<file path="src/rtl/xadc_avg_filter.sv">
// Per-channel moving-average filter for a 4-channel XADC sample stream.
// Each sample takes four cycles: accept, fetch oldest, update sum/history, emit.
module xadc_avg_filter #(
    parameter int AVG_LOG2 = 3
) (
    input  logic        clk,
    input  logic        rst,
    input  logic        s_valid,
    output logic        s_ready,
    input  logic [1:0]  s_chan,
    input  logic [11:0] s_data,
    output logic        m_valid,
    output logic [1:0]  m_chan,
    output logic [11:0] m_data,
    output logic [7:0]  duty0,
    output logic [7:0]  duty1,
    output logic [7:0]  duty2,
    output logic [7:0]  duty3
);
    localparam int DEPTH = 1 << AVG_LOG2;
    localparam int SW    = 12 + AVG_LOG2;

    localparam logic [1:0] ST_IDLE   = 2'd0;
    localparam logic [1:0] ST_FETCH  = 2'd1;
    localparam logic [1:0] ST_UPDATE = 2'd2;
    localparam logic [1:0] ST_EMIT   = 2'd3;

    logic [1:0]                        state_q, state_d;
    logic [1:0]                        chan_q, chan_d;
    logic [11:0]                       data_q, data_d;
    logic [11:0]                       old_q, old_d;
    logic [3:0][DEPTH-1:0][11:0]       hist_q, hist_d;
    logic [3:0][AVG_LOG2-1:0]          ptr_q, ptr_d;
    logic [3:0][SW-1:0]                sum_q, sum_d;
    logic                              m_valid_q, m_valid_d;
    logic [1:0]                        m_chan_q, m_chan_d;
    logic [11:0]                       m_data_q, m_data_d;
    logic [3:0][7:0]                   duty_q, duty_d;
    logic [SW-1:0]                     new_sum;

    always_comb begin
        state_d   = state_q;
        chan_d    = chan_q;
        data_d    = data_q;
        old_d     = old_q;
        hist_d    = hist_q;
        ptr_d     = ptr_q;
        sum_d     = sum_q;
        m_valid_d = 1'b0;
        m_chan_d  = m_chan_q;
        m_data_d  = m_data_q;
        duty_d    = duty_q;
        // Oldest sample is part of the sum, so subtracting first cannot underflow.
        new_sum   = (sum_q[chan_q] - SW'(old_q)) + SW'(data_q);

        case (state_q)
            ST_IDLE: begin
                if (s_valid) begin
                    chan_d  = s_chan;
                    data_d  = s_data;
                    state_d = ST_FETCH;
                end
            end
            ST_FETCH: begin
                old_d   = hist_q[chan_q][ptr_q[chan_q]];
                state_d = ST_UPDATE;
            end
            ST_UPDATE: begin
                sum_d[chan_q]                = new_sum;
                hist_d[chan_q][ptr_q[chan_q]] = data_q;
                ptr_d[chan_q]                = ptr_q[chan_q] + AVG_LOG2'(1);
                // Outputs are registered here so they appear during EMIT.
                m_valid_d                    = 1'b1;
                m_chan_d                     = chan_q;
                m_data_d                     = new_sum[SW-1:AVG_LOG2];
                duty_d[chan_q]               = new_sum[SW-1:AVG_LOG2+4];
                state_d                      = ST_EMIT;
            end
            ST_EMIT: begin
                state_d = ST_IDLE;
            end
            default: begin
                state_d = ST_IDLE;
            end
        endcase
    end

    always_ff @(posedge clk or posedge rst) begin
        if (rst) begin
            state_q   <= ST_IDLE;
            chan_q    <= '0;
            data_q    <= '0;
            old_q     <= '0;
            hist_q    <= '0;
            ptr_q     <= '0;
            sum_q     <= '0;
            m_valid_q <= 1'b0;
            m_chan_q  <= '0;
            m_data_q  <= '0;
            duty_q    <= '0;
        end else begin
            state_q   <= state_d;
            chan_q    <= chan_d;
            data_q    <= data_d;
            old_q     <= old_d;
            hist_q    <= hist_d;
            ptr_q     <= ptr_d;
            sum_q     <= sum_d;
            m_valid_q <= m_valid_d;
            m_chan_q  <= m_chan_d;
            m_data_q  <= m_data_d;
            duty_q    <= duty_d;
        end
    end

    assign s_ready = (state_q == ST_IDLE);
    assign m_valid = m_valid_q;
    assign m_chan  = m_chan_q;
    assign m_data  = m_data_q;
    assign duty0   = duty_q[0];
    assign duty1   = duty_q[1];
    assign duty2   = duty_q[2];
    assign duty3   = duty_q[3];
endmodule
</file>
<file path="config.mk">
export PLATFORM = asap7
export DESIGN_NAME = xadc_avg_filter
export DESIGN_NICKNAME = d
export VERILOG_FILES = /design/src/rtl/xadc_avg_filter.sv
export SDC_FILE = /design/constraint.sdc
export NUM_CORES = 1
export LEC_CHECK = 0
export ABC_AREA = 1
export BUFFER_PORTS_ARGS = -buffer_cell BUFx2_ASAP7_75t_R
export CELL_PAD_IN_SITES_DETAIL_PLACEMENT = 1
export CELL_PAD_IN_SITES_GLOBAL_PLACEMENT = 2
export CORE_ASPECT_RATIO = 1.5
export CORE_MARGIN = 2
export CORE_UTILIZATION = 47
export CORNER = BC
export CTS_CLUSTER_DIAMETER = 5
export DETAILED_ROUTE_END_ITERATION = 10
export PLACE_DENSITY_LB_ADDON = 0.15
export SKIP_CTS_REPAIR_TIMING = 1
export SLEW_MARGIN = 20
export SYNTH_ARGS = -nofsm -noshare
export SYNTH_HDL_FRONTEND = slang
export SYNTH_SLANG_ARGS = --single-unit
</file>
<file path="constraint.sdc">
# times in ps, capacitances in fF
create_clock -name clk -period 2340 [get_ports clk]
set_input_delay 234 -clock clk [delete_from_list [all_inputs] [get_ports clk]]
set_output_delay 234 -clock clk [all_outputs]
set_load 2 [all_outputs]
</file>
---- Yosys cells after proc, flatten, opt, wreduce, memory -nomap -nowiden ----
Index checks and enable logic that the tools add are counted.
cells by class
  equality and inequality tests ........... 4
  $add $sub $neg .......................... 3
  reductions and logical operators ........ 4
  order comparisons ....................... 4
  multiplexer cells ....................... 25
operators by type and width
  kind                   number
  $bwmux W384            1
  $bmux W96 S2           1
  $demux W96 S2          1
  $mux W96               2
  $bwmux W60             1
  $bmux W12 S3           1
  $demux W12 S3          1
  $bwmux W32             1
  $bmux W15 S2           1
  $demux W15 S2          1
  $mux W15               2
  $mux W12               2
  $demux W8 S2           1
  $add A15 B12 Y15       1
  $sub A15 B12 Y15       1
  $bwmux W12             1
  $mux W8                1
  $pmux W2 S4            1
  $bmux W3 S2            1
  $demux W3 S2           1
  $mux W3                2
  $eq A2 B2 Y1 const B   2
  $lt A3 B4 Y1 const B   1
  $add A3 B1 Y3 const B  1
  other kinds (10)       11
word-level totals
  register bits after elaboration ......... 531
  logic and storage cells ................. 91
  output and inout port bits .............. 48
  bits of input ports ..................... 17

---- Logic depth before layout (Yosys ltp) ----
Gate-level depths: netlist (run 1).
  depth after elaboration ................. 9
  gate-level depth with buffers ........... 20
  depth with buffers taken out ............ 15

---- Worst setup path after synthesis (run 1) ----
OpenSTA, ideal clock, no wires.
  kind .................................... reg-to-reg
  start ................................... reg chan_q[1]
  end ..................................... reg duty_q, in the netlist duty1[5]
  cell stages (with the launch flop) ...... 21
  required time ........................... 2324.9 ps
  arrival ................................. 447.3 ps
  period minus slack after synthesis ...... 462.4 ps
  setup slack ............................. 1877.6 ps
  library setup time ...................... 15.1 ps
  buffers on the path ..................... 6
  cells stage by stage .................... DFFASRHQNx1 BUFx12f INVx5 NOR2x1 BUFx4f BUFx2 BUFx2 BUFx2 BUFx2 AOI221x1 FAx1 INVx1 FAx1 MAJx2 AO21x1 AO21x1 AOI21x1 INVx1 AO21x1 XOR2x2 AOI21x1
on the way
  longest elaborated chain between the ends .. 5
  elaborated cells between the ends (all ways) .. 10
  classes of those cells .................. 2 x add/sub; 2 x order compare; 5 x mux; 1 x reduce/logical
RTL lines
  element                                                                line    source
  from (decl)                                                            29      logic [1:0] chan_q, chan_d;
  from (signal assigned)                                                 103     chan_q <= chan_d;
  $bmux W15 S2 (tied with other cells)                                   54      new_sum = (sum_q[chan_q] - SW'(old_q)) + SW'(data_q);
  $mux W15 (implied by the code) or $logic_and A1 B1 Y1 (tied branches)  54, 76
  $sub A15 B12 Y15 or $mux W8 (tied branches)                            54, 76
  $add A15 B12 Y15 or $demux W8 S2 (tied branches)                       54, 76
  $bwmux W32 (*)                                                         76      duty_d[chan_q] = new_sum[SW-1:AVG_LOG2+4];
  to (signal assigned)                                                   112     duty_q <= duty_d;
  to (decl)                                                              38      logic [3:0][7:0] duty_q, duty_d;
Every way passes the cells marked *; elsewhere a longest branch is shown, timed or not. The select of a mux whose other input is x is not followed.
A chain may end at the register's enable or synchronous reset.

---- Worst setup path after layout (run 1) ----
  start ................................... reg chan_q[1]
  end ..................................... reg hist_q[277] (netlist name)
on the way
  longest elaborated chain between the ends .. 9
  elaborated cells between the ends (all ways) .. 13
  classes of those cells .................. 4 x order compare; 7 x mux; 2 x reduce/logical
RTL lines
  element                                                             line  source
  $bmux W3 S2                                                         70    hist_d[chan_q][ptr_q[chan_q]] = data_q;
  $mux W3 (implied by the code)                                       70
  $lt A3 B4 Y1 (implied by the code) or $ge A3 B1 Y1 (tied branches)  70
  $logic_and A1 B1 Y1 (implied by the code)                           70
  $mux W12 (implied by the code)                                      70
  $demux W12 S3                                                       70
  $mux W96 (implied by the code)                                      70
  $demux W96 S2 (*)                                                   70
  $bwmux W384 (*)                                                     70
  to (signal assigned)                                                106   hist_q <= hist_d;
  to (decl)                                                           32    logic [3:0][DEPTH-1:0][11:0] hist_q, hist_d;
Marked as above.

==> impl_metrics.py, run 1 <==
metrics = {
    "outcome": {
        "status": "finished clean",
    },
    "synth": {
        "syn_avg_cell_area_um2": 0.142,
        "yosysTopAreaCell": "DFFASRHQNx1",
        "synthTopCellsByArea": "DFFASRHQNx1, NOR2x1, AO21x1, INVx1, AO22x1",
        "async_flop_share_pct": 100,
        "ys_seq_area_share_pct": 49.1,
        "ys_types": 39,
        "syn_area_um2": 385,
        "yosysTopAreaCellShare_pct": 49.1,
        "yosysMostFrequentCell": "INVx1",
        "netlist_instances": 2722,
        "synthFlopType": "DFFASRHQNx1",
        "ys_top_cells_by_count": "INVx1, DFFASRHQNx1, NOR2x1",
        "ys_warn_count": 1,
        "ys_ff_latch": 499,
    },
    "timing": {
        "slew_viol_final": 0,
        "hold_viol_final": 0,
        "rsz0062_at_grt": "false",
        "fmax_ghz": 1.80,
        "fin_crit_sh_pct": 23.7,
        "period_needed_ps": 555,
        "tightest_slew_ps": 252,
        "hold_slack_ps": 40.1,
        "tns_ps": 0,
        "setup_viol": 0,
        "max-slew-margin-rel_pct": 21.4,
        "fin_skew_ps": 8.74,
    },
    "global_route": {
        "grt_util_m2_pct": 22.7,
        "grt_first_pass_wirelength_mm": 14.5,
        "grt_use_m4_pct": 1.90,
        "gr-max-usage-layer": "M3",
        "grt_overflow_total": 0,
        "grt_pass1_vias": 24600,
        "gr-usage-m3_pct": 25.3,
        "track_usage_pct": 10.8,
        "grt_max_degree": 120,
    },
    "die": {
        "io-pin-count": 65,
        "core_area_um2": 813,
        "die_area_mm2": 0.00107,
        "die_w_um": 27.4,
        "rows": 129,
        "initial_core_util_pct": 47.4,
        "die_h_um": 39.1,
    },
    "critical_path": {
        "crit_path_start_kind": "flop",
        "r2r_cells": 10,
        "cp_data_arrival_time_ps": 620,
        "critPathCaptureType": "flop",
        "cp.required_ps": 2405,
        "critPathKind": "reg -> reg",
        "path_max_fanout": 61,
    },
    "clocking": {
        "clockBufferDepth": 3,
        "clk_pin_slew_ps": 9,
        "clk_latency_ps": 77,
        "htreeDepth": 3,
        "cts_tree": "built",
        "root_buffer": "BUFx8",
        "numClockSinks": 499,
        "cts-buffers-inserted": 68,
    },
    "final_layout": {
        "final_util_pct": 53.3,
        "register_area_um2": 189,
        "num-nets-final": 3178,
        "drive_above_1_share_pct": 12.4,
        "area_growth_pct": 12.3,
        "multi_input_area_um2": 154,
        "fill_cells": 5401,
        "fin_area_um2": 433,
        "insertedDiodeCount": 0,
    },
    "drt": {
        "routed_wl_mm": 9.73,
        "ant_nets": 0,
        "post_drt_wl_per_cell_um": 2.81,
        "drt_pass1_iterations": 4,
        "drc_errors": 0,
        "first_iter_violations": 691,
        "vias": 25900,
        "viasPerCell": 7.46,
    },
    "min_path": {
        "worst_hold_path_type": "reg -> reg",
        "hold_depth": 1,
    },
    "placed_design": {
        "gp_congestion": 0.567,
        "dpl.hpwl_mm": 6.02,
        "portBuffers": 64,
        "place_area_um2": 402,
    },
    "power": {
        "vdd_drop_max_uv": 1890,
        "total_power_mw": 1.87,
        "power.leakage_nw": 195,
        "power_density_mw_per_mm2": 4320,
    },
    "flow_run": {
        "cap_viol_max_count": 0,
    },
}
-- cell usage in the layout, fill, tap and decap left out, drive strengths merged, types with 34 or more instances in the layout --
cell type	n
AND2	34
AO21	476
AO22	133
AO221	78
AOI21	48
AOI22	36
BUF	177
DFFASRHQN	499
INV	543
NAND2	51
NOR2	485
OAI21	41
TIEHI	499
-- through the flow --
step | setup WS, ps | cells
after floorplan | 1146 | 3220
after global placement | 1807 | 3336
after detailed placement | 1797 | 3336
after CTS | 1797 | 3462
after global routing | 1773 | 3463
final | 1785 | 3463
-- final timing paths --
path / start / endpoint / slack [ps]
max: chan_q[1]$_DFFE_PP0P_ / hist_q[277]$_DFFE_PP0P_ / 1785
min: ptr_q[1]$_DFFE_PP0P_ / ptr_q[1]$_DFFE_PP0P_ / 40
max reg2reg: chan_q[1]$_DFFE_PP0P_ / hist_q[277]$_DFFE_PP0P_ / 1785
min reg2reg: ptr_q[1]$_DFFE_PP0P_ / ptr_q[1]$_DFFE_PP0P_ / 40
max in group asynchronous: rst / hist_q[237]$_DFFE_PP0P_ / 1898
min in group asynchronous: rst / data_q[3]$_DFFE_PP0P_ / 187
-- metal layers --
layer / wire length (um) / share of wire, % / vias up
M7: 0 / 0 / -
M6: 0 / 0 / 0
M5: 222 / 2.3 / 2
M4: 763 / 7.8 / 146
M3: 5420 / 56 / 1337
M2: 3320 / 34 / 15300
M1: - / - / 9054
-- power by group --
| part | total [mW] | internal [mW] | switching [mW] |
|---|---|---|---|
| Clock | 0.478 | 0.305 | 0.173 |
| Combinational | 0.955 | 0.341 | 0.614 |
| Sequential | 0.436 | 0.399 | 0.0372 |
| Total | 1.87 | 1.04 | 0.825 |
-- kinds of logic after synthesis --
family,Yosys count,synth area share (%)
AO/OA/AOI/OAI,852,24.2
XOR/XNOR,25,1.04
adder cells (fa/ha/maj),15,0.738
buffers and inverters,743,10.9
flip-flops,499,49.1
other,1,0.0113
AND/OR/NAND/NOR,587,14.0
-- critical path, stage by stage, from the launching register on --
cell and delay, ps:
DFFASRHQNx1 80, AND2x4 47, BUFx3 64, AO22x1 40, AOI221x1 12, BUFx3 37, INVx1 62, AND2x4 37
NAND2x2 40, NOR2x1 17, AO21x2 23
-- area by class of cell --
type	count	area share, %
Tap cell	258	1.74
Clock buffer	89	5.67
Timing Repair Buffer	88	1.67
Inverter	514	5.25
Multi-Input combinational cell	1479	35.7
Clock inverter	37	1.27
Sequential cell	499	43.7
Tie cell	499	5.04
-- sequential cells by signal (all words and copies together) (netlist names) --
register	flops
duty1	8
duty3	8
data_q	12
m_data	12
sum_q	36
state_q	2
m_chan	2
chan_q	2
old_q	12
ptr_q	12
m_valid	1
duty2	8
hist_q	384
Note: power is estimated with default switching activity, not from simulation.
==> run 2: changes to the inputs <==
ABC_AREA = 0   (was 1)
CORE_UTILIZATION = 40   (was 47)
clock period = 487 ps   (was 2340 ps; I/O delays follow)
==> run 2 against run 1 <==
  * First-iteration DRC count down 18%
  * Hold slack lost 31 ps
  * Utilization fell by 6.9 points
  * Critical path depth increased by 3
  * Combinational power rose to 6.9 times the previous value
  * Sequential share of layout area is 2.9 points lower
  * Area after synthesis up 5.4%
  * Critical path type unchanged
  * Flip-flop and latch count stayed put
  * Synthesized cell count is 5.5% higher
  * Count of clock-buffer cells in the layout rose by 7
  * Clock skew is 0.74 ps higher
==> impl_metrics.py, run 2 <==
metrics = {
    "outcome": {
        "status": "finished clean",
    },
    "clocking": {
        "cts-buffers-inserted": 74,
        "clk_pin_slew_ps": 9,
        "numClockSinks": 499,
        "root_buffer": "BUFx8",
        "clockBufferDepth": 3,
        "cts_tree": "built",
        "htreeDepth": 3,
        "clk_latency_ps": 80,
    },
    "timing": {
        "fin_skew_ps": 9.48,
        "rsz0062_at_grt": "false",
        "fin_crit_sh_pct": 98.5,
        "period_needed_ps": 480,
        "max-slew-margin-rel_pct": 29.1,
        "hold_slack_ps": 8.65,
        "tns_ps": 0,
        "slew_viol_final": 0,
        "tightest_slew_ps": 227,
        "setup_viol": 0,
        "hold_viol_final": 0,
        "fmax_ghz": 2.09,
    },
    "synth": {
        "yosysMostFrequentCell": "DFFASRHQNx1",
        "ys_ff_latch": 499,
        "yosysTopAreaCell": "DFFASRHQNx1",
        "synthFlopType": "DFFASRHQNx1",
        "syn_avg_cell_area_um2": 0.141,
        "ys_top_cells_by_count": "DFFASRHQNx1, NAND2x1, OA21x2",
        "ys_warn_count": 1,
        "yosysTopAreaCellShare_pct": 46.6,
        "ys_seq_area_share_pct": 46.6,
        "ys_types": 41,
        "syn_area_um2": 406,
        "netlist_instances": 2873,
        "synthTopCellsByArea": "DFFASRHQNx1, NAND2x1, OA21x2, OA211x2, AOI21x1",
        "async_flop_share_pct": 100,
    },
    "drt": {
        "wl_m3_mm": 6.23,
        "drt_pass1_iterations": 4,
        "ant_nets": 0,
        "dr_wl_m4_um": 708,
        "routed_wl_mm": 11.4,
        "drt-m2-wl_mm": 4.18,
        "post_drt_wl_per_cell_um": 3.02,
        "first_iter_violations": 567,
        "viasPerCell": 7.58,
        "vias": 28500,
        "drc_errors": 0,
    },
    "critical_path": {
        "critPathCaptureType": "flop",
        "timing.rr.end": "duty3[6]$_DFFE_PP0P_",
        "cp.required_ps": 553,
        "crit_chain": "BUFx6f > BUFx3 > NAND2x1 > OA211x2 > NOR2x1 > FAx1 > AND2x2 > MAJx2 > AND2x2 > AO221x1 > AO21x1 > OR4x1 > OA211x2",
        "path_max_fanout": 49,
        "crit_path_start_kind": "flop",
        "cp_data_arrival_time_ps": 546,
        "cpMaxStageDelayCell": "FAx1",
        "r2r_cells": 13,
        "ff2ff_setup_slack_ps": 7,
        "max_stage_delay_ps": 61,
        "critPathKind": "reg -> reg",
        "timing.rr.start": "chan_q[0]$_DFFE_PP0P_",
    },
    "placed_design": {
        "dpl.hpwl_mm": 7.43,
        "gp_congestion": 0.572,
        "portBuffers": 64,
    },
    "global_route": {
        "grt_pass1_vias": 26200,
        "grt_overflow_total": 0,
        "grt_max_degree": 113,
        "track_usage_pct": 10.3,
        "grt_first_pass_wirelength_mm": 16.5,
    },
    "final_layout": {
        "largest_reg_flops": 384,
        "area_growth_pct": 14.2,
        "drive_above_1_share_pct": 32.3,
        "num-nets-final": 3364,
        "top_register": "hist_q",
        "final_cell_mix": "DFFASRHQNx1, TIEHIx1, NAND2x1",
        "top_regs": "hist_q: 384 flops, sum_q: 36 flops",
        "insertedDiodeCount": 0,
    },
    "flow_run": {
        "cap_viol_max_count": 0,
    },
    "power": {
        "total_power_mw": 12.0,
        "switching_share_pct": 40.9,
        "power_switching_mw": 4.93,
        "vdd_drop_max_uv": 14900,
        "power.leakage_nw": 235,
        "power_density_mw_per_mm2": 26000,
        "power.internal_mw": 7.11,
        "p_comb_share_pct": 55.0,
        "p_clk_share_pct": 20.3,
        "power_frac_seq_pct": 24.6,
    },
    "min_path": {
        "hold_depth": 4,
        "hp-start": "s_data[5]",
        "worst_hold_path_type": "in -> reg",
        "hold-path-endpoint": "data_q[5]$_DFFE_PP0P_",
    },
    "die": {
        "die_area_mm2": 0.00129,
        "initial_core_util_pct": 40.6,
        "die_h_um": 43.0,
        "io-pin-count": 65,
        "rows": 143,
        "core_area_mm2": 0.00100,
        "die_w_um": 30.0,
    },
}
==> run 2: layer usage <==
metal / part of all wire [%] / global-route usage, %
M4: 6.2 / 1.54
M7: 0 / 0
M3: 55 / 23.4
M6: 0 / 0
M2: 37 / 22.8
M5: 2.0 / 2.06
==> run 2: through the flow <==
stage	setup slack, ps	utilization, %	area [um2]	cells
floorplan	1.63	-	428	3371
global placement	53.4	42.8	428	3581
detailed placement	50.3	42.8	428	3581
CTS	44.7	46.0	460	3719
global route	1.80	46.3	464	3755
finish	7.46	46.3	464	3755
==> run 2: how the worst max path moves through the flow <==
stage	startpoint	to	slack [ps]	cells past startpoint
after floorplan	chan_q[0]$_DFFE_PP0P_	m_data[9]$_DFFE_PP0P_	2	20
after global placement	chan_q[0]$_DFFE_PP0P_	duty2[5]$_DFFE_PP0P_	53	13
after detailed placement	chan_q[0]$_DFFE_PP0P_	sum_q[12]$_DFFE_PP0P_	50	13
after CTS	chan_q[0]$_DFFE_PP0P_	sum_q[12]$_DFFE_PP0P_	45	13
after global routing	chan_q[0]$_DFFE_PP0P_	duty1[5]$_DFFE_PP0P_	2	13
final	chan_q[0]$_DFFE_PP0P_	duty3[6]$_DFFE_PP0P_	7	13
==> run 2: logic make-up (layout without fill, tap and decap cells) <==
| kind of cell | Yosys count | in the layout | share of synthesized area (%) |
|---|---|---|---|
| AOI/OAI and AO/OA | 919 | 919 | 24.2 |
| xor gates and xnor gates | 27 | 27 | 1.07 |
| adders and majority gates | 20 | 20 | 0.861 |
| buffers and inverters | 525 | 551 | 8.10 |
| DFF | 499 | 499 | 46.6 |
| other | 1 | 499 | 0.0108 |
| and+or+nand+nor | 882 | 882 | 19.2 |
==> run 2: power groups by stage <==
stage | combinational (mW) | sequential [mW] | clock (mW)
floorplan | 5.67 | 2.95 | 0
global placement | 6.52 | 2.98 | 0
detailed placement | 6.57 | 3.00 | 0
CTS | 6.60 | 2.97 | 2.47
global route | 6.87 | 3.00 | 2.53
finish | 6.63 | 2.97 | 2.45
==> run 2: area by class of cell <==
| type | count | area (um2) |
|---|---|---|
| Tap cell | 358 | 10.4 |
| Inverter | 247 | 11.0 |
| Clock buffer | 96 | 26.2 |
| Sequential cell | 499 | 189 |
| Multi-Input combinational cell | 1848 | 184 |
| Timing Repair Buffer | 166 | 14.8 |
| Clock inverter | 42 | 6.21 |
| Fill cell | 6285 | 537 |
| Tie cell | 499 | 21.8 |
==> run 2: worst max-delay path: cells and delay by family (launching register included) <==
kind | cells | cell delay [ps]
flops | 1 | 60
buf+inv | 2 | 78
compound gates | 4 | 98
fa+ha+maj | 2 | 82
simple gates | 5 | 103
